--- src/rtl/uart_pkg.sv ---
// Shared UART transmitter types and frame constants.
// The PARITY state exists only when UART_TX_PARITY_EN is defined.
package uart_pkg;

  localparam int unsigned DATA_BITS  = 8;
  localparam int unsigned BIT_IDX_W  = 3;
  localparam logic        START_BIT  = 1'b0;
  localparam logic        STOP_BIT   = 1'b1;
  localparam logic        IDLE_LEVEL = 1'b1;

  typedef enum logic [2:0] {
    IDLE,
    START,
    DATA,
`ifdef UART_TX_PARITY_EN
    PARITY,
`endif
    STOP,
    DONE
  } tx_state_e;

endpackage

--- src/rtl/tx_bps_module.sv ---
// Baud timer: counts 0..BPS_CNT-1 while enabled and flags the last cycle of each bit.
// The tick is registered one cycle early so it lines up with count == BPS_CNT-1.
module tx_bps_module #(
  parameter int unsigned BPS_CNT = 2
) (
  input  logic clk,
  input  logic rst,
  input  logic cnt_en_i,
  output logic bit_end_o
);

  localparam int unsigned CNT_W = (BPS_CNT > 2) ? $clog2(BPS_CNT) : 1;
  localparam logic [CNT_W-1:0] LAST = CNT_W'(BPS_CNT - 1);
  localparam logic [CNT_W-1:0] PRE  = CNT_W'(BPS_CNT - 2);

  logic [CNT_W-1:0] cnt_q;
  logic             tick_q;

  always_ff @(posedge clk) begin
    if (rst) begin
      cnt_q  <= '0;
      tick_q <= 1'b0;
    end else if (!cnt_en_i) begin
      cnt_q  <= '0;
      tick_q <= 1'b0;
    end else begin
      cnt_q  <= (cnt_q == LAST) ? '0 : cnt_q + CNT_W'(1);
      tick_q <= (cnt_q == PRE);
    end
  end

  assign bit_end_o = tick_q;

endmodule

--- src/rtl/uart_tx_module.sv ---
// 8N1 UART transmitter with registered line, busy and done outputs.
// Define UART_TX_PARITY_EN to insert an even-parity bit between data and stop.
module uart_tx_module
  import uart_pkg::*;
#(
  parameter int unsigned CLK_FREQ  = 50_000_000,
  parameter int unsigned BAUD_RATE = 9600
) (
  input  logic                 clk,
  input  logic                 rst,
  input  logic                 tx_en_sig,
  input  logic [DATA_BITS-1:0] tx_data,
  output logic                 tx_pin_out,
  output logic                 tx_busy_sig,
  output logic                 tx_done_sig
);

  localparam int unsigned BPS_CNT = CLK_FREQ / BAUD_RATE;

  generate
    if (BPS_CNT < 2) begin : g_bps_check
      $error("uart_tx_module: CLK_FREQ/BAUD_RATE must be at least 2");
    end
  endgenerate

  tx_state_e              state_q, state_d;
  logic [DATA_BITS-1:0]   shift_q, shift_d;
  logic [BIT_IDX_W-1:0]   bit_idx_q, bit_idx_d;
  logic                   pin_q, pin_d;
  logic                   busy_q, busy_d;
  logic                   done_q, done_d;
  logic                   bps_en_c;
  logic                   bit_end_c;
`ifdef UART_TX_PARITY_EN
  logic                   parity_q, parity_d;
`endif

  assign bps_en_c = (state_q != IDLE) && (state_q != DONE);

  tx_bps_module #(
    .BPS_CNT (BPS_CNT)
  ) u_bps (
    .clk       (clk),
    .rst       (rst),
    .cnt_en_i  (bps_en_c),
    .bit_end_o (bit_end_c)
  );

  always_ff @(posedge clk) begin
    if (rst) begin
      state_q   <= IDLE;
      shift_q   <= '0;
      bit_idx_q <= '0;
      pin_q     <= IDLE_LEVEL;
      busy_q    <= 1'b0;
      done_q    <= 1'b0;
`ifdef UART_TX_PARITY_EN
      parity_q  <= 1'b0;
`endif
    end else begin
      state_q   <= state_d;
      shift_q   <= shift_d;
      bit_idx_q <= bit_idx_d;
      pin_q     <= pin_d;
      busy_q    <= busy_d;
      done_q    <= done_d;
`ifdef UART_TX_PARITY_EN
      parity_q  <= parity_d;
`endif
    end
  end

  // Next state; the line level is computed for the state being entered.
  always_comb begin
    state_d   = state_q;
    shift_d   = shift_q;
    bit_idx_d = bit_idx_q;
    pin_d     = pin_q;
`ifdef UART_TX_PARITY_EN
    parity_d  = parity_q;
`endif
    case (state_q)
      IDLE: begin
        pin_d = IDLE_LEVEL;
        if (tx_en_sig) begin
          state_d   = START;
          shift_d   = tx_data;
          bit_idx_d = '0;
          pin_d     = START_BIT;
`ifdef UART_TX_PARITY_EN
          parity_d  = ^tx_data;
`endif
        end
      end
      START: begin
        if (bit_end_c) begin
          state_d = DATA;
          pin_d   = shift_q[0];
        end
      end
      DATA: begin
        if (bit_end_c) begin
          if (bit_idx_q == BIT_IDX_W'(DATA_BITS - 1)) begin
`ifdef UART_TX_PARITY_EN
            state_d = PARITY;
            pin_d   = parity_q;
`else
            state_d = STOP;
            pin_d   = STOP_BIT;
`endif
          end else begin
            bit_idx_d = bit_idx_q + BIT_IDX_W'(1);
            shift_d   = shift_q >> 1;
            pin_d     = shift_q[1];
          end
        end
      end
`ifdef UART_TX_PARITY_EN
      PARITY: begin
        if (bit_end_c) begin
          state_d = STOP;
          pin_d   = STOP_BIT;
        end
      end
`endif
      STOP: begin
        if (bit_end_c) begin
          state_d = DONE;
          pin_d   = IDLE_LEVEL;
        end
      end
      DONE: begin
        state_d = IDLE;
        pin_d   = IDLE_LEVEL;
      end
      default: begin
        state_d = IDLE;
        pin_d   = IDLE_LEVEL;
      end
    endcase
    busy_d = (state_d != IDLE);
    done_d = (state_d == DONE);
  end

  assign tx_pin_out  = pin_q;
  assign tx_busy_sig = busy_q;
  assign tx_done_sig = done_q;

endmodule
--- config.mk ---
export PLATFORM = asap7
export DESIGN_NAME = uart_tx_module
export DESIGN_NICKNAME = d
export VERILOG_FILES = /design/src/rtl/uart_pkg.sv /design/src/rtl/tx_bps_module.sv /design/src/rtl/uart_tx_module.sv
export SDC_FILE = /design/constraint.sdc
export NUM_CORES = 1
export LEC_CHECK = 0
export ABC_AREA = 1
export BUFFER_PORTS_ARGS = -buffer_cell BUFx2_ASAP7_75t_R
export CORE_ASPECT_RATIO = 0.75
export CORE_MARGIN = 1.5
export CORE_UTILIZATION = 45
export CORNER = BC
export DETAILED_ROUTE_END_ITERATION = 8
export MAX_ROUTING_LAYER = M5
export PLACE_DENSITY_LB_ADDON = 0.3
export SLEW_MARGIN = 20
export SYNTH_ARGS = -nofsm -noshare
export SYNTH_HDL_FRONTEND = slang
export SYNTH_HIERARCHICAL = 1
export SYNTH_MINIMUM_KEEP_SIZE = 0
export SYNTH_SLANG_ARGS = --single-unit
--- constraint.sdc ---
# times in ps, capacitances in fF
create_clock -name clk -period 220 [get_ports clk]
set_input_delay 11 -clock clk [delete_from_list [all_inputs] [get_ports clk]]
set_output_delay 11 -clock clk [all_outputs]
set_load 1 [all_outputs]
--- asap7_excerpts/config.mk ---
# Some lines of asap7/config.mk
# The design's config.mk overrides what is set with ?=.
export DONT_USE_CELLS          = *x1p*_ASAP7* *xp*_ASAP7*
export DONT_USE_CELLS          += SDF* ICG*
export MIN_ROUTING_LAYER       ?= M2
export MIN_CLK_ROUTING_LAYER   ?= M4
export MAX_ROUTING_LAYER       ?= M7
--- asap7_excerpts/tech.lef ---
# Some lines of asap7/lef/asap7_tech_1x_201209.lef
LAYER M2
  TYPE ROUTING ;
  DIRECTION HORIZONTAL ;
  WIDTH 0.018 ;
  PITCH 0.045 0.036 ;
END M2
LAYER M3
  TYPE ROUTING ;
  DIRECTION VERTICAL ;
  PITCH 0.036 ;
  WIDTH 0.018 ;
END M3
LAYER M4
  TYPE ROUTING ;
  DIRECTION HORIZONTAL ;
  PITCH 0.048 ;
  WIDTH 0.024 ;
END M4
LAYER M5
  TYPE ROUTING ;
  DIRECTION VERTICAL ;
  PITCH 0.048 ;
  WIDTH 0.024 ;
END M5
LAYER M6
  TYPE ROUTING ;
  DIRECTION HORIZONTAL ;
  PITCH 0.064 ;
  WIDTH 0.032 ;
END M6
LAYER M7
  TYPE ROUTING ;
  DIRECTION VERTICAL ;
  PITCH 0.064 ;
  WIDTH 0.032 ;
  TYPE ROUTING ;
  DIRECTION VERTICAL ;
END M7
# Some lines of asap7/lef/asap7sc7p5t_28_R_1x_220121a.lef
SITE asap7sc7p5t
  CLASS CORE ;
  SIZE 0.054 BY 0.270 ;
END asap7sc7p5t
--- asap7_excerpts/setRC.tcl ---
# Some lines of asap7/setRC.tcl
# kohm/um and fF/um, for estimates until the routed wires are extracted.
set_layer_rc -layer M2 -resistance 4.62311E-02 -capacitance 1.84542E-01
set_layer_rc -layer M3 -resistance 3.63251E-02 -capacitance 1.53955E-01
set_layer_rc -layer M4 -resistance 2.03083E-02 -capacitance 1.89434E-01
set_layer_rc -layer M5 -resistance 1.93005E-02 -capacitance 1.71593E-01
set_layer_rc -layer M6 -resistance 1.18619E-02 -capacitance 1.76146E-01
set_layer_rc -layer M7 -resistance 1.25311E-02 -capacitance 1.47030E-01
set_wire_rc -signal -resistance 3.23151E-02 -capacitance 1.73323E-01
set_wire_rc -clock -resistance 5.13971E-02 -capacitance 1.44549E-01
--- asap7_excerpts/cells.lib ---
/* Excerpt of the cell library that the flow read, with its values unchanged. Cells: for some kinds
   of gate, the type with the most instances after synthesis of run 1. It also covers part of the
   worst setup path after layout of run 1. Some of that path's arcs have their delay table, with
   only the index points near the path's slews and loads. Units and nominal conditions, the same in
   each file, are given once. Everything else is left out. */
/* asap7/lib/NLDM/asap7sc7p5t_AO_RVT_FF_nldm_211120.lib.gz */
library (asap7sc7p5t_AO_RVT_FF_nldm_211120) {
  delay_model : table_lookup;
  capacitive_load_unit (1,ff);
  leakage_power_unit : "1pW";
  time_unit : "1ps";
  voltage_unit : "1V";
  nom_temperature : 0;
  nom_voltage : 0.77;
  operating_conditions (PVT_0P77V_0C) {
    process : 1;
    temperature : 0;
    voltage : 0.77;
  }
  lu_table_template (delay_template_7x7_x1) {
    variable_1 : input_net_transition;
    variable_2 : total_output_net_capacitance;
  }
  cell (AOI21x1_ASAP7_75t_R) {
    area : 0.11664;
    pin (Y) {
      direction : output;
      function : "(!A1 * !B) + (!A2 * !B)";
      timing () {
        related_pin : "A1";
        timing_sense : negative_unate;
        timing_type : combinational;
        cell_rise (delay_template_7x7_x1) {
          index_1 ("20, 40");
          index_2 ("0.36, 0.72");
          values ( \
            "8.19471, 9.52115", \
            "10.0914, 11.7436" \
          );
        }
      }
    }
    pin (A1) {
      direction : input;
      capacitance : 1.23979;
      rise_capacitance : 1.22328;
      fall_capacitance : 1.23979;
    }
    pin (A2) {
      direction : input;
      capacitance : 1.08977;
      rise_capacitance : 1.08884;
      fall_capacitance : 1.08977;
    }
    pin (B) {
      direction : input;
      capacitance : 1.24162;
      rise_capacitance : 1.24162;
      fall_capacitance : 1.23913;
    }
  }
}
/* asap7/lib/NLDM/asap7sc7p5t_INVBUF_RVT_FF_nldm_220122.lib.gz */
library (asap7sc7p5t_INVBUF_RVT_FF_nldm_211120) {
  lu_table_template (delay_template_7x7_x1) {
    variable_1 : input_net_transition;
    variable_2 : total_output_net_capacitance;
  }
  cell (BUFx2_ASAP7_75t_R) {
    area : 0.0729;
    pin (Y) {
      direction : output;
      function : "A";
      timing () {
        related_pin : "A";
        timing_sense : positive_unate;
        timing_type : combinational;
        cell_rise (delay_template_7x7_x1) {
          index_1 ("10, 20, 40");
          index_2 ("1.44, 2.88");
          values ( \
            "14.375, 16.6819", \
            "17.1077, 19.4002", \
            "20.8177, 23.184" \
          );
        }
      }
    }
    pin (A) {
      direction : input;
      capacitance : 0.577042;
      rise_capacitance : 0.577042;
      fall_capacitance : 0.576706;
    }
  }
  cell (INVx1_ASAP7_75t_R) {
    area : 0.04374;
    leakage_power () {
      value : 32.6162;
    }
    pin (Y) {
      direction : output;
      function : "!A";
    }
    pin (A) {
      direction : input;
      capacitance : 0.683716;
      rise_capacitance : 0.683678;
      fall_capacitance : 0.683716;
    }
  }
  cell (INVx4_ASAP7_75t_R) {
    area : 0.08748;
    pin (Y) {
      direction : output;
      function : "!A";
      timing () {
        related_pin : "A";
        timing_sense : negative_unate;
        timing_type : combinational;
        cell_fall (delay_template_7x7_x1) {
          index_1 ("40, 80, 160");
          index_2 ("2.88, 5.76, 11.52, 23.04");
          values ( \
            "8.92144, 12.7233, 18.5092, 27.2137", \
            "11.0377, 16.0549, 23.7121, 35.4565", \
            "13.2269, 19.9638, 30.1492, 45.7458" \
          );
        }
      }
    }
    pin (A) {
      direction : input;
      capacitance : 2.5933;
      rise_capacitance : 2.5933;
      fall_capacitance : 2.58961;
    }
  }
}
/* asap7/lib/NLDM/asap7sc7p5t_OA_RVT_FF_nldm_211120.lib.gz */
library (asap7sc7p5t_OA_RVT_FF_nldm_211120) {
  lu_table_template (delay_template_7x7_x1) {
    variable_1 : input_net_transition;
    variable_2 : total_output_net_capacitance;
  }
  cell (OAI21x1_ASAP7_75t_R) {
    area : 0.11664;
    leakage_power () {
      value : 91.5746;
    }
    pin (Y) {
      direction : output;
      function : "(!A1 * !A2) + (!B)";
      timing () {
        related_pin : "A2";
        timing_sense : negative_unate;
        timing_type : combinational;
        cell_fall (delay_template_7x7_x1) {
          index_1 ("40, 80, 160");
          index_2 ("0.72, 1.44, 2.88");
          values ( \
            "10.1684, 12.3779, 16.1787", \
            "12.2802, 15.118, 19.957", \
            "14.4928, 18.3007, 24.6923" \
          );
        }
      }
    }
    pin (A1) {
      direction : input;
      capacitance : 1.23921;
      rise_capacitance : 1.23921;
      fall_capacitance : 1.22492;
    }
    pin (A2) {
      direction : input;
      capacitance : 1.07892;
      rise_capacitance : 1.07761;
      fall_capacitance : 1.07892;
    }
    pin (B) {
      direction : input;
      capacitance : 1.37889;
      rise_capacitance : 1.37827;
      fall_capacitance : 1.37889;
    }
  }
}
/* asap7/lib/NLDM/asap7sc7p5t_SIMPLE_RVT_FF_nldm_211120.lib.gz */
library (asap7sc7p5t_SIMPLE_RVT_FF_nldm_250407) {
  lu_table_template (delay_template_7x7) {
    variable_1 : input_net_transition;
    variable_2 : total_output_net_capacitance;
  }
  cell (NAND2x1_ASAP7_75t_R) {
    area : 0.08748;
    pin (Y) {
      direction : output;
      function : "(!A) + (!B)";
      timing () {
        related_pin : "B";
        timing_sense : negative_unate;
        timing_type : combinational;
        cell_fall (delay_template_7x7) {
          index_1 ("20, 40");
          index_2 ("0.72, 1.44, 2.88");
          values ( \
            "7.52647, 9.95867, 13.8238", \
            "9.01385, 12.2779, 17.3905" \
          );
        }
      }
    }
    pin (A) {
      direction : input;
      capacitance : 1.07898;
      rise_capacitance : 1.07898;
      fall_capacitance : 1.04531;
    }
    pin (B) {
      direction : input;
      capacitance : 1.08055;
      rise_capacitance : 1.07894;
      fall_capacitance : 1.08055;
    }
  }
  cell (NAND3x1_ASAP7_75t_R) {
    area : 0.16038;
    cell_leakage_power : 109.163;
    leakage_power () {
      value : 109.163;
    }
    pin (Y) {
      direction : output;
      function : "(!A) + (!B) + (!C)";
    }
    pin (A) {
      direction : input;
      capacitance : 1.42068;
      rise_capacitance : 1.41627;
      fall_capacitance : 1.42068;
    }
    pin (B) {
      direction : input;
      capacitance : 1.38196;
      rise_capacitance : 1.38196;
      fall_capacitance : 1.33708;
    }
    pin (C) {
      direction : input;
      capacitance : 1.33341;
      rise_capacitance : 1.33341;
      fall_capacitance : 1.28371;
    }
  }
  cell (NOR2x1_ASAP7_75t_R) {
    area : 0.08748;
    cell_leakage_power : 45.8729;
    leakage_power () {
      value : 45.8729;
    }
    pin (Y) {
      direction : output;
      function : "(!A * !B)";
      timing () {
        related_pin : "A";
        timing_sense : negative_unate;
        timing_type : combinational;
        cell_rise (delay_template_7x7) {
          index_1 ("20, 40");
          index_2 ("1.44, 2.88, 5.76");
          values ( \
            "12.0373, 16.2116, 23.694", \
            "14.7139, 19.708, 28.227" \
          );
        }
      }
    }
    pin (A) {
      direction : input;
      capacitance : 1.08944;
      rise_capacitance : 1.05275;
      fall_capacitance : 1.08944;
    }
    pin (B) {
      direction : input;
      capacitance : 1.10419;
      rise_capacitance : 1.10419;
      fall_capacitance : 1.10223;
    }
  }
}
/* asap7/lib/NLDM/asap7sc7p5t_SEQ_RVT_FF_nldm_220123.lib */
library (asap7sc7p5t_SEQ_RVT_FF_nldm_220123) {
  lu_table_template (delay_template_7x7) {
    variable_1 : input_net_transition;
    variable_2 : total_output_net_capacitance;
  }
  cell (DFFHQNx1_ASAP7_75t_R) {
    area : 0.2916;
    leakage_power () {
      value : 150.698;
    }
    pin (QN) {
      direction : output;
      function : "IQN";
      timing () {
        related_pin : "CLK";
        timing_sense : non_unate;
        timing_type : rising_edge;
        cell_rise (delay_template_7x7) {
          index_1 ("20, 40");
          index_2 ("5.76, 11.52");
          values ( \
            "55.7888, 71.7458", \
            "59.4977, 75.4545" \
          );
        }
      }
    }
    pin (CLK) {
      direction : input;
      capacitance : 0.52201;
      rise_capacitance : 0.517449;
      fall_capacitance : 0.52201;
    }
    pin (D) {
      direction : input;
      capacitance : 0.62135;
      rise_capacitance : 0.62135;
      fall_capacitance : 0.619256;
    }
    ff (IQN,IQNN) {
      clocked_on : "CLK";
      next_state : "!D";
    }
  }
}
[After elaboration in Yosys (flattened, before gate mapping)]
Cells that the tools add are included.
W data, S select, Z words.
Storage, ports and cells
  flip-flop bits (word level): 31
  input port bits: 11
  output and inout port bits: 3
  logic and storage cells: 53
Operators by class
  add/subtract/negate cells: 2
  equal/unequal tests: 13
  mux-type cells: 20
  bitwise operators: 1
  reduce and logical (&&, ||, !) cells: 9
Operators by type and width (count)
  $eq A13 B13 Y1 const B: 2
  $mux W3: 8
  $mux W8: 3
  $pmux W8 S2: 1
  $add A13 B1 Y13 const B: 1
  $pmux W3 S4: 1
  $eq A3 B2 Y1 const B: 2
  $eq A3 B3 Y1 const B: 2
  $ne A2 B1 Y1 const B: 3
  $pmux W3 S2: 1
  $reduce_bool A3 Y1: 2
  $mux W1: 5
  $ne A2 B2 Y1 const B: 2
  $pmux W1 S4: 1
  $reduce_and A4 Y1: 1
  $add A3 B1 Y3 const B: 1
  $eq A3 B1 Y1 const B: 1
  $logic_not A3 Y1: 1
  $ne A3 B3 Y1 const B: 1
  $reduce_and A3 Y1: 1
  $reduce_or A3 Y1: 1
  $reduce_bool A2 Y1: 1
  $reduce_or A2 Y1: 1
  $logic_and A1 B1 Y1: 1
  $not A1 Y1: 1

[Depth between registers and ports, before layout]
Gate-level depths: netlist of run 1.
  depth in word-level cells: 5
  depth in mapped cells: 8
  depth with buffers taken out: 6

[Cells and area by module]
Netlist of run 1, hierarchy kept.
Modules (own cells, without submodules)
  uart_tx_module: times used 1, cells each 130, area an instance 16.898 sq um, sequential area each 4.666 sq um
  tx_bps_module: times used 1, cells each 97, area an instance 12.189 sq um, sequential area each 4.082 sq um

[Least setup slack after synthesis of run 1]
No wires, ideal clock.
  kind: register to register
  start: register state_q[1]
  end: register u_bps.cnt_q[10]
  setup time: 15.1 ps
  arrival time: 164.1 ps
  required time: 204.9 ps
  setup slack: 40.8 ps
  cell stages (with the launch flop): 9
  buffers on the path: 2
  period minus slack after synthesis: 179.2 ps
  cells stage by stage: DFFHQNx1 > BUFx4f > NAND2x2 > INVx1 > OR2x2 > INVx1 > OAI21x1 > BUFx6f > AOI21x1
On the way
  longest elaborated chain between the ends: 4
  elaborated cells between the ends (all ways): 5
  classes of those cells: 1 x eq/ne; 1 x bitwise; 3 x reduce/logical
RTL lines
  start, declared: line uart_tx_module.sv:26  | tx_state_e state_q, state_d;
  start signal, assigned: line uart_tx_module.sv:61  | state_q <= state_d;
  $ne A3 B3 Y1 or $reduce_bool A3 Y1 (tied branches): line uart_tx_module.sv:38  | assign bps_en_c = (state_q != IDLE) && (state_q != DONE);
  $logic_and A1 B1 Y1 *: line uart_tx_module.sv:38
  net bps_en_c: line uart_tx_module.sv:32  | logic bps_en_c;
  $not A1 Y1 (no line) *
  $reduce_or A3 Y1 (no line) *
  end signal, assigned: line tx_bps_module.sv:27  | cnt_q <= (cnt_q == LAST) ? '0 : cnt_q + CNT_W'(1);
  end, declared: line tx_bps_module.sv:16  | logic [CNT_W-1:0] cnt_q;
The timed path passes the listed nets; every way through them passes the cells marked *.
A chain may end at the register's enable or synchronous reset.

[Worst setup path after layout of run 1]
  start: register state_q[1]
  end: register shift_q[4]
On the way
  longest elaborated chain between the ends: 3
  elaborated cells between the ends (all ways): 8
  classes of those cells: 4 x eq/ne; 1 x mux; 3 x reduce/logical
RTL lines
  $eq A3 B2 Y1 or $logic_not A3 Y1 (tied branches): line uart_tx_module.sv:82  | case (state_q)
  $ne A2 B1 Y1 (no line) (tied with other cells)
  $reduce_and A4 Y1 (no line)
  end signal, assigned: line uart_tx_module.sv:62  | shift_q <= shift_d;
  end, declared: line uart_tx_module.sv:27  | logic [DATA_BITS-1:0] shift_q, shift_d;
Parallel ways exist; a longest one is shown, timed or not.

[The excerpt's cells in the synthesized netlist of run 1]
Instances and area
  NOR2x1: count 31, total area 2.712 sq um
  DFFHQNx1: count 30, total area 8.748 sq um
  OAI21x1: count 30, total area 3.499 sq um
  INVx1: count 30, total area 1.312 sq um
  NAND3x1: count 19, total area 3.047 sq um
  NAND2x1: count 19, total area 1.662 sq um
  AOI21x1: count 18, total area 2.100 sq um
  BUFx2: count 2, total area 0.146 sq um
  INVx4: count 1, total area 0.087 sq um
  other types (17): count 47, total area 5.774 sq um
  all cells: count 227, total area 29.087 sq um

[Worst setup path after layout of run 1, arc by arc]
With extracted wires. A load is pins plus wire; the timer also models wire resistance, so a delay can differ from the table's value at that load.
Start of the path
  kind: register to register
  clock arrival at the launching flip-flop: 36.4 ps
Arc by arc
  DFFHQNx1: timing arc CLK -> QN, edge in and out rise -> rise, wire delay to the input 0.0 ps, slew at the input 21.1 ps, fanout 6, load 9.54 fF, arc delay 66.1 ps, arrival at the output 102.5 ps
  INVx4: timing arc A -> Y, edge in and out rise -> fall, wire delay to the input 0.8 ps, slew at the input 66.1 ps, fanout 9, load 9.58 fF, arc delay 19.1 ps, arrival at the output 122.4 ps
  NOR2x1: timing arc A -> Y, edge in and out fall -> rise, wire delay to the input 0.6 ps, slew at the input 27.9 ps, fanout 2, load 2.44 fF, arc delay 16.1 ps, arrival at the output 139.2 ps
  NAND2x1: timing arc B -> Y, edge in and out rise -> fall, wire delay to the input 0.1 ps, slew at the input 27.2 ps, fanout 1, load 1.08 fF, arc delay 9.4 ps, arrival at the output 148.7 ps
  NAND2x1: timing arc A -> Y, edge in and out fall -> rise, wire delay to the input 0.0 ps, slew at the input 12.1 ps, fanout 11, load 13.58 fF, arc delay 43.4 ps, arrival at the output 192.2 ps
  OAI21x1: timing arc A2 -> Y, edge in and out rise -> fall, wire delay to the input 1.2 ps, slew at the input 89.4 ps, fanout 1, load 1.31 fF, arc delay 14.9 ps, arrival at the output 208.3 ps
  AOI21x1: timing arc A1 -> Y, edge in and out fall -> rise, wire delay to the input 0.1 ps, slew at the input 20.7 ps, fanout 1, load 0.70 fF, arc delay 9.5 ps, arrival at the output 217.9 ps
  BUFx2: timing arc A -> Y, edge in and out rise -> rise, wire delay to the input 0.1 ps, slew at the input 18.0 ps, fanout 1, load 0.76 fF, arc delay 15.5 ps, arrival at the output 233.4 ps
At the end point
  arrival time: 233.5 ps
  required time: 251.9 ps
  setup slack: 18.4 ps

==> results of run 1 <==
-- layout by cell type, fill, tap and decap left out --
master,Yosys,final
NOR2x1,31,31
INVx1,30,30
OAI21x1,30,30
DFFHQNx1,30,30
BUFx2,2,27
NAND2x1,19,19
NAND3x1,19,19
AOI21x1,18,18
AND2x2,6,6
XOR2x2,6,6
NAND2x2,4,4
NOR3x1,3,3
OR4x1,3,3
XNOR2x2,3,3
AND3x1,3,3
BUFx3,2,3
INVx2,3,3
INVx4,1,1
AO21x1,1,1
OA211x2,1,1
OA21x2,1,1
OAI22x1,1,1
BUFx12,0,1
BUFx4f,1,1
BUFx6f,7,1
NOR2x2,1,1
OR2x2,1,1
-- stage by stage --
step,instances,instance area (um^2),hold slack (ps),worst slack (ps),utilization [%]
2_1_floorplan,227,29.1,21.0,40.8,-
3_3_place_gp,282,30.4,37.1,33.4,48.8
3_5_place_dp,282,30.4,37.6,31.3,48.8
4_1_cts,298,31.8,0.190,20.1,51.0
5_1_grt,298,31.8,0.305,10.3,51.0
6_report,298,31.8,1.30,18.4,51.0
-- path summary, 6_finish.rpt --
check                             from                        end  slack [ps]  cells past startpoint
max              state_q[1]$_SDFF_PP0_    shift_q[4]$_SDFFE_PP0P_          18                      7
min                         tx_data[0]    shift_q[0]$_SDFFE_PP0P_           1                      5
max reg2reg      state_q[1]$_SDFF_PP0_    shift_q[4]$_SDFFE_PP0P_          18                      7
min reg2reg  bit_idx_q[2]$_SDFFE_PP0P_  bit_idx_q[2]$_SDFFE_PP0P_          38                      1
-- worst min-delay path, cell delays in order --
cell and delay (ps):
BUFx2 11, OAI21x1 5, OAI21x1 6, NAND3x1 11, AOI21x1 7
-- per-layer routing --
layer / track usage [%] / share of wire, % / wire length [um] / vias to the layer above
M1: - / - / - / 759
M4: 1.56 / 5.9 / 25 / 16
M2: 12.3 / 50 / 212 / 943
M3: 7.09 / 40 / 172 / 66
M7: - / 0 / 0 / -
M5: 1.94 / 3.7 / 16 / 0
M6: - / 0 / 0 / 0
-- layout make-up --
type,instances,share of cell area [%]
Multi-Input combinational cell,151,54.4
Sequential cell,30,27.5
Timing Repair Buffer,25,6.10
Inverter,34,4.95
Tap cell,50,4.58
Clock buffer,8,2.47
-- flip-flops by register name, indices dropped and copies added (netlist names) --
register and cells:
bit_idx_q 3, shift_q 8, state_q 3, tx_busy_sig 1, tx_pin_out 1, u_bps/bit_end_o 1
u_bps/cnt_q 13
-- kinds of logic (layout without fill, tap and decap cells) --
group / after synthesis / count (layout) / synth area share [%]
and+or+nand+nor: 90 / 90 / 33.7
AOI/OAI and AO/OA: 52 / 52 / 20.8
buffers and inverters: 46 / 67 / 10.4
DFF: 30 / 30 / 30.1
xor gates and xnor gates: 9 / 9 / 4.96
-- power breakdown --
part,switching [W],internal [W]
Sequential,0.00000533,0.000213
Clock,0.0000732,0.0000777
Combinational,0.0000450,0.0000251
==> results.toml, run 1 <==
[placement]
port_buffers = 13
gp_congestion = 0.551
hpwl_um = 327

[clock_network]
htreeDepth = 2
clock_tree.buffer_depth = 2
clkTransAtPathRegs_ps = 21
cts_setup_buffers = 0
postCtsHoldBufs = 8
cts_buffers = 5
cts_sinks = 30
clkLatencyLatePin_ps = 37
cts_tree = "done"
cts_resized = 0
cts_root_buf = "BUFx2"

[floorplan]
io_pins = 14
die_w_um = 12.3
start_util_pct = 46.7
num_rows = 25
die_area_um2 = 122
coreArea_um2 = 62.3
fp.dieH_um = 9.96

[synthesis]
synthTopCellsByArea = "DFFHQNx1, OAI21x1, NAND3x1, NOR2x1, AOI21x1"
seq_area_frac_synth_pct = 30.1
yosys-top-cells-count = "NOR2x1, DFFHQNx1, INVx1, OAI21x1"
async_flop_share_pct = 0
yosysTopAreaCellShare_pct = 30.1
yosysUniqueCellTypes = 26
yosysMostFrequentCell = "NOR2x1"
syn_area_um2 = 29.1
yosys.area.top_type = "DFFHQNx1"
syn-num-nets = 238
synth_flop_cell = "DFFHQNx1"
synth_warnings = 33
synth-seq-cells = 30
synth_cells = 227
avgSynthCellArea_um2 = 0.128

[global_route]
grt_pass1_vias = 1658
grt_max_degree = 15
grt_pass1_wl_um = 734
grt-ovfl-total = 0
grt_use_total_pct = 6.04

[worst_setup_path]
cp_slowest_cell = "DFFHQNx1"
path_max_fanout = 11
crit_arrival_ps = 233
critPathTopFamily = "simple AND/OR/NAND/NOR gates"
cp_cell_sequence = "INVx4 > NOR2x1 > NAND2x1 > NAND2x1 > OAI21x1 > AOI21x1 > BUFx2"
cp.required_ps = 252
cp_num_buf_inv = 2
end_kind = "flop"
critPathMaxStageDelay_ps = 66
path_class = "reg -> reg"
crit_path_start_kind = "flop"
critical_path.most_common_cell = "NAND2x1"

[flow_run]
max_cap_viol_count = 0

[route]
vias_per_cell = 5.99
drtIter0Drc = 53
drcViolationCount = 0
wl_per_cell_um = 1.43
routed_wl_um = 427
vias = 1784
drt_first_pass_iters = 3
postRouteAntennaNets = 0

[sta]
finalHoldViolations = 0
rsz0062_at_grt = "no"
finClkSkew_ps = 2.75
fin_crit_sh_pct = 91.6
setup_tns_ps = 0
fmax_mhz = 4960
slew_headroom_pct = 65.5
slew_viol_final = 0
max_slew.worst_pin.slew_ps = 110
min_period_ps = 202
setup_viol = 0

[pwr]
powerDensity_mw_per_mm2 = 13800
vdd_drop_max_mv = 3.24
leakagePower_nw = 18.3
power_w = 0.000439

[finish]
antennaDiodeCount = 0
nNetsFinal = 258
multi_input_area_um2 = 17.3
drive_above_1_share_pct = 24.2
fill_cells = 345
area_delta_synth_final_pct = 9.37
regArea_um2 = 8.75

[run_status]
status = "finished, final reports clean"

[worst_hold_path]
hp-class = "in -> reg"
Note: power is estimated with default switching activity, not from simulation.
==> run 2, diff against run 1 <==
--- a/config.mk
+++ b/config.mk
@@ -7,6 +7,8 @@
 export LEC_CHECK = 0
 export ABC_AREA = 1
 export BUFFER_PORTS_ARGS = -buffer_cell BUFx2_ASAP7_75t_R
+export CELL_PAD_IN_SITES_DETAIL_PLACEMENT = 0
+export CELL_PAD_IN_SITES_GLOBAL_PLACEMENT = 1
 export CORE_ASPECT_RATIO = 0.75
 export CORE_MARGIN = 1.5
 export CORE_UTILIZATION = 45
==> constraint.sdc (replaced) <==
# times in ps, capacitances in fF
create_clock -name clk -period 201 [get_ports clk]
set_input_delay 10.05 -clock clk [delete_from_list [all_inputs] [get_ports clk]]
set_output_delay 10.05 -clock clk [all_outputs]
set_load 1 [all_outputs]
==> run 2 against run 1 <==
Clock power up 9.9%. Non-clock buffer count rose by 4. Worst hold slack worse by 0.31 ps. Sequential share of layout area is 0.30 points lower. Die area is the same. Core utilization grew 0.56 points. Power up 10%. Combinational power is 12% higher. Highest routed layer unchanged.
==> results.toml, run 2 (synthesis results as in run 1) <==
[run_status]
status = "finished, final reports clean"

[clock_network]
cts_resized = 0
htreeDepth = 2
cts_tree = "done"
clkTransAtPathRegs_ps = 21
clkLatencyLatePin_ps = 37
cts_sinks = 30
cts_buffers = 5
cts_root_buf = "BUFx2"
clock_tree.buffer_depth = 2

[global_route]
grt-ovfl-total = 0
grt_pass1_wl_um = 759
grt_pass1_vias = 1738
grt_max_degree = 13
grt_use_total_pct = 6.09

[pwr]
p_int_w = 0.000347
netSwitchingFraction_pct = 28.2
pwr-share-comb_pct = 16.2
seqPwrFrac_pct = 49.4
clock_power_share_pct = 34.3
vdd_drop_max_mv = 4.83
power.switching_w = 0.000136
leakagePower_nw = 18.8
powerDensity_mw_per_mm2 = 15000

[finish]
nNetsFinal = 262
final_cell_mix = "NOR2x1, INVx1, OAI21x1, DFFHQNx1, BUFx2"
final_common_cell = "NOR2x1"
finalNonFillerCells = 302
largest_reg_flops = 13
reg_top3 = "u_bps/cnt_q x13, shift_q x8"
area_delta_synth_final_pct = 10.6
drive_above_1_share_pct = 25.4
top_register = "u_bps/cnt_q"
antennaDiodeCount = 0

[placement]
port_buffers = 13
hpwl_um = 333
gp_congestion = 0.555
dp.cells = 286

[sta]
setup_tns_ps = 0
slew_viol_final = 0
rsz0062_at_grt = "no"
setup_viol = 0
max_slew.worst_pin.slew_ps = 105
slew_headroom_pct = 67.1
min_period_ps = 192
finClkSkew_ps = 2.58
fin_crit_sh_pct = 95.4
fmax_mhz = 5210
finalHoldViolations = 0

[floorplan]
num_rows = 25
start_util_pct = 46.7
die_w_um = 12.3
die_area_um2 = 122
coreArea_um2 = 62.3
fp.dieH_um = 9.96
io_pins = 14

[route]
routed_wl_um = 430
vias = 1767
drcViolationCount = 0
drt_first_pass_iters = 2
wl_per_cell_um = 1.42
vias_per_cell = 5.85
drtIter0Drc = 34
postRouteAntennaNets = 0

[worst_hold_path]
hp-class = "in -> reg"

[worst_setup_path]
path_max_fanout = 11
crit_arrival_ps = 222
path_class = "reg -> reg"
end_kind = "flop"
reg2reg_slack_ps = 9
crit_path_start_kind = "flop"
cp.required_ps = 231

[flow_run]
max_cap_viol_count = 0
-- run 2: cell type report --
type                            count  area, um^2
Multi-Input combinational cell    151        17.3
Sequential cell                    30        8.75
Clock buffer                        8       0.787
Timing Repair Buffer               29        2.29
Inverter                           34        1.57
Fill cell                         338        30.2
Tap cell                           50        1.46
-- run 2: worst paths after layout --
kind                              from                   endpoint  depth (start not counted)
min reg2reg  bit_idx_q[2]$_SDFFE_PP0P_  bit_idx_q[2]$_SDFFE_PP0P_                          1
min                         tx_data[1]    shift_q[1]$_SDFFE_PP0P_                          5
max              state_q[1]$_SDFF_PP0_    shift_q[4]$_SDFFE_PP0P_                          7
max reg2reg      state_q[1]$_SDFF_PP0_    shift_q[4]$_SDFFE_PP0P_                          7
-- run 2: metal layers --
| metal | wire length, um | GRT usage, % | part of all wire [%] | vias up |
|---|---|---|---|---|
| M7 | 0 | - | 0 | - |
| M2 | 218 | 12.3 | 51 | 943 |
| M6 | 0 | - | 0 | 0 |
| M5 | 13 | 1.39 | 3.0 | 0 |
| M3 | 176 | 7.64 | 41 | 44 |
| M4 | 22 | 1.60 | 5.1 | 13 |
| M1 | - | - | - | 767 |
-- run 2: repair_timing --
action                                 in CTS  in global routing
endpoints found under the hold margin      11                  0
setup buffers                               0                  0
hold buffers                                8                  0
-- run 2: power by group through the flow --
stage          clock network, W  registers (W)  logic [W]
3_5_place_dp                  0       0.000248  0.0000754
6_report               0.000166       0.000239  0.0000785
2_1_floorplan                 0       0.000247  0.0000697
4_1_cts                0.000169       0.000239  0.0000791
3_3_place_gp                  0       0.000248  0.0000754
5_1_grt                0.000173       0.000240  0.0000826
-- run 2: metrics by stage --
stage	power, W	util, %	setup WS, ps	hold WS, ps	instance area [um^2]
2_1_floorplan	0.000317	-	21.8	20.0	29.1
3_3_place_gp	0.000324	49.4	24.7	36.9	30.8
3_5_place_dp	0.000324	49.4	23.2	37.3	30.8
4_1_cts	0.000487	51.6	11.5	0.684	32.2
5_1_grt	0.000496	51.6	5.37	1.09	32.2
6_report	0.000484	51.6	9.20	0.992	32.2
-- run 2: worst max-delay path, cell delays in order, from the launching register on --
cell	delay, ps
DFFHQNx1	62
BUFx3	31
NOR3x1	16
NOR2x1	10
BUFx3	28
NAND3x1	11
AOI21x1	10
BUFx2	15
==> run 3, diff against run 2 <==
--- a/config.mk
+++ b/config.mk
@@ -10,12 +10,11 @@
 export CELL_PAD_IN_SITES_DETAIL_PLACEMENT = 0
 export CELL_PAD_IN_SITES_GLOBAL_PLACEMENT = 1
 export CORE_ASPECT_RATIO = 0.75
-export CORE_MARGIN = 1.5
 export CORE_UTILIZATION = 45
 export CORNER = BC
 export DETAILED_ROUTE_END_ITERATION = 8
 export MAX_ROUTING_LAYER = M5
-export PLACE_DENSITY_LB_ADDON = 0.3
+export PLACE_DENSITY_LB_ADDON = 0.1
 export SLEW_MARGIN = 20
 export SYNTH_ARGS = -nofsm -noshare
 export SYNTH_HDL_FRONTEND = slang
==> run 3 against run 2 <==
Worst hold slack improved by 1.6 ps. Via count increased by 0.45%. Sequential cell count unchanged. Non-clock buffer count is 1 higher. Count of clock-buffer cells in the layout unchanged. Cell area up 0.23%. Cell count rose by 0.33%. Combinational power up 2%. First-iteration DRC count decreased by 32%. Register-to-register slack got worse by 2 ps.
==> results.toml, run 3 (synthesis results as in run 1) <==
[global_route]
grt-ovfl-total = 0
grt_pass1_wl_um = 753
grt_pass1_vias = 1749
grt_max_degree = 14
grt_use_total_pct = 7.58

[sta]
slew_headroom_pct = 66.2
slew_viol_final = 0
fin_crit_sh_pct = 96.4
finClkSkew_ps = 2.82
finalHoldViolations = 0
rsz0062_at_grt = "no"
max_slew.worst_pin.slew_ps = 108
setup_viol = 0
fmax_mhz = 5160
min_period_ps = 194
whs_ps = 2.59
setup_tns_ps = 0

[route]
vias = 1775
wl_m4_um = 27
drt_first_pass_iters = 3
drt-m2-wl_um = 200
drtIter0Drc = 23
drcViolationCount = 0
routed_wl_um = 431
wl_per_cell_um = 1.42
postRouteAntennaNets = 0
vias_per_cell = 5.86
wl_m3_um = 195
topRoutingLayerUsed = "M5"

[finish]
drive_above_1_share_pct = 25.7
nNetsFinal = 263
area_delta_synth_final_pct = 10.8
largest_reg_flops = 13
top_register = "u_bps/cnt_q"
fill_cells = 335
final_cell_mix = "NOR2x1, INVx1, OAI21x1, DFFHQNx1, BUFx2"
antennaDiodeCount = 0
reg_top3 = "u_bps/cnt_q x13, shift_q x8"
final_common_cell = "NOR2x1"

[clock_network]
cts_root_buf = "BUFx2"
clkLatencyLatePin_ps = 37
cts_tree = "done"
cts_sinks = 30
clkTransAtPathRegs_ps = 21
cts_buffers = 5
clock_tree.buffer_depth = 2
cts_resized = 0
htreeDepth = 2

[floorplan]
fp.dieH_um = 8.96
start_util_pct = 46.7
num_rows = 25
die_w_um = 11.3
io_pins = 14
die_area_um2 = 101
coreArea_um2 = 62.3

[worst_setup_path]
cp.required_ps = 230
path_class = "reg -> reg"
critPathMaxStageDelay_ps = 64
end_kind = "flop"
r2r_cells = 7
timing.rr.start = "state_q[1]$_SDFF_PP0_"
cp_cell_sequence = "INVx4 > NOR3x1 > NOR2x1 > BUFx6f > NAND3x1 > AOI21x1 > BUFx2"
path_max_fanout = 9
r2r-end = "shift_q[6]$_SDFFE_PP0P_"
crit_arrival_ps = 223
crit_path_start_kind = "flop"
cp_slowest_cell = "DFFHQNx1"
reg2reg_slack_ps = 7

[placement]
gp_congestion = 0.545
hpwl_um = 337
port_buffers = 13

[flow_run]
max_cap_viol_count = 0

[pwr]
vdd_drop_max_mv = 3.58
powerDensity_mw_per_mm2 = 15000
leakagePower_nw = 18.8

[run_status]
status = "finished, final reports clean"

[worst_hold_path]
whs_endpoint = "shift_q[7]$_SDFFE_PP0P_"
hp-class = "in -> reg"
min_path_cells = 4
min_from = "tx_data[7]"
run 3: cell count changes in the layout (fill, tap and decap cells not counted):
cell,previous run,this run
BUFx2,27,28
run 3: cell type report:
class,instances,area [um^2],area share [%]
Clock buffer,8,0.787,2.44
Inverter,34,1.57,4.88
Multi-Input combinational cell,151,17.3,53.7
Sequential cell,30,8.75,27.1
Tap cell,50,1.46,4.52
Timing Repair Buffer,30,2.36,7.33
run 3: report_power, final:
part | total, W | switching (W) | leakage (nW) | internal [W]
clock network | 0.000164 | 0.0000788 | 0.576 | 0.0000850
logic | 0.0000800 | 0.0000502 | 13.3 | 0.0000298
registers | 0.000239 | 0.00000583 | 4.89 | 0.000233
run 3: through the flow:
stage	cells	setup slack (ps)	area, um^2	utilization, %	total power (W)
global placement	286	23.6	30.8	49.4	0.000323
CTS	303	8.38	32.2	51.7	0.000486
detailed placement	286	19.7	30.8	49.4	0.000324
floorplan	227	21.8	29.1	-	0.000317
finish	303	7.23	32.2	51.7	0.000483
global route	303	2.75	32.2	51.7	0.000496
run 3: how the worst max path moves through the flow:
| stage | start | to | slack, ps | cells past startpoint |
|---|---|---|---|---|
| after floorplan | state_q[1]$_SDFF_PP0_ | u_bps/cnt_q[10]$_SDFF_PP0_ | 22 | 8 |
| after global placement | state_q[1]$_SDFF_PP0_ | shift_q[5]$_SDFFE_PP0P_ | 24 | 4 |
| after detailed placement | state_q[1]$_SDFF_PP0_ | shift_q[7]$_SDFFE_PP0P_ | 20 | 4 |
| after CTS | state_q[1]$_SDFF_PP0_ | shift_q[6]$_SDFFE_PP0P_ | 8 | 7 |
| after global routing | state_q[1]$_SDFF_PP0_ | shift_q[6]$_SDFFE_PP0P_ | 3 | 7 |
| final | state_q[1]$_SDFF_PP0_ | shift_q[6]$_SDFFE_PP0P_ | 7 | 7 |
run 3: critical path: cells and delay by family (launching register included):
kind / cells / cell delay, ps
flip-flops: 1 / 64
buffers and inverters: 3 / 61
AND/OR/NAND/NOR: 3 / 48
AO/OA/AOI/OAI: 1 / 10
run 3: timing repair:
action                    in CTS  in global routing
hold buffers                   9                  0
setup buffers                  0                  0
hold endpoints to repair      11                  0
run 3: per-layer routing:
metal,GRT usage [%],up-vias
M7,-,-
M6,-,0
M5,1.51,0
M4,1.95,14
M3,10.2,55
M2,14.9,937
M1,-,769
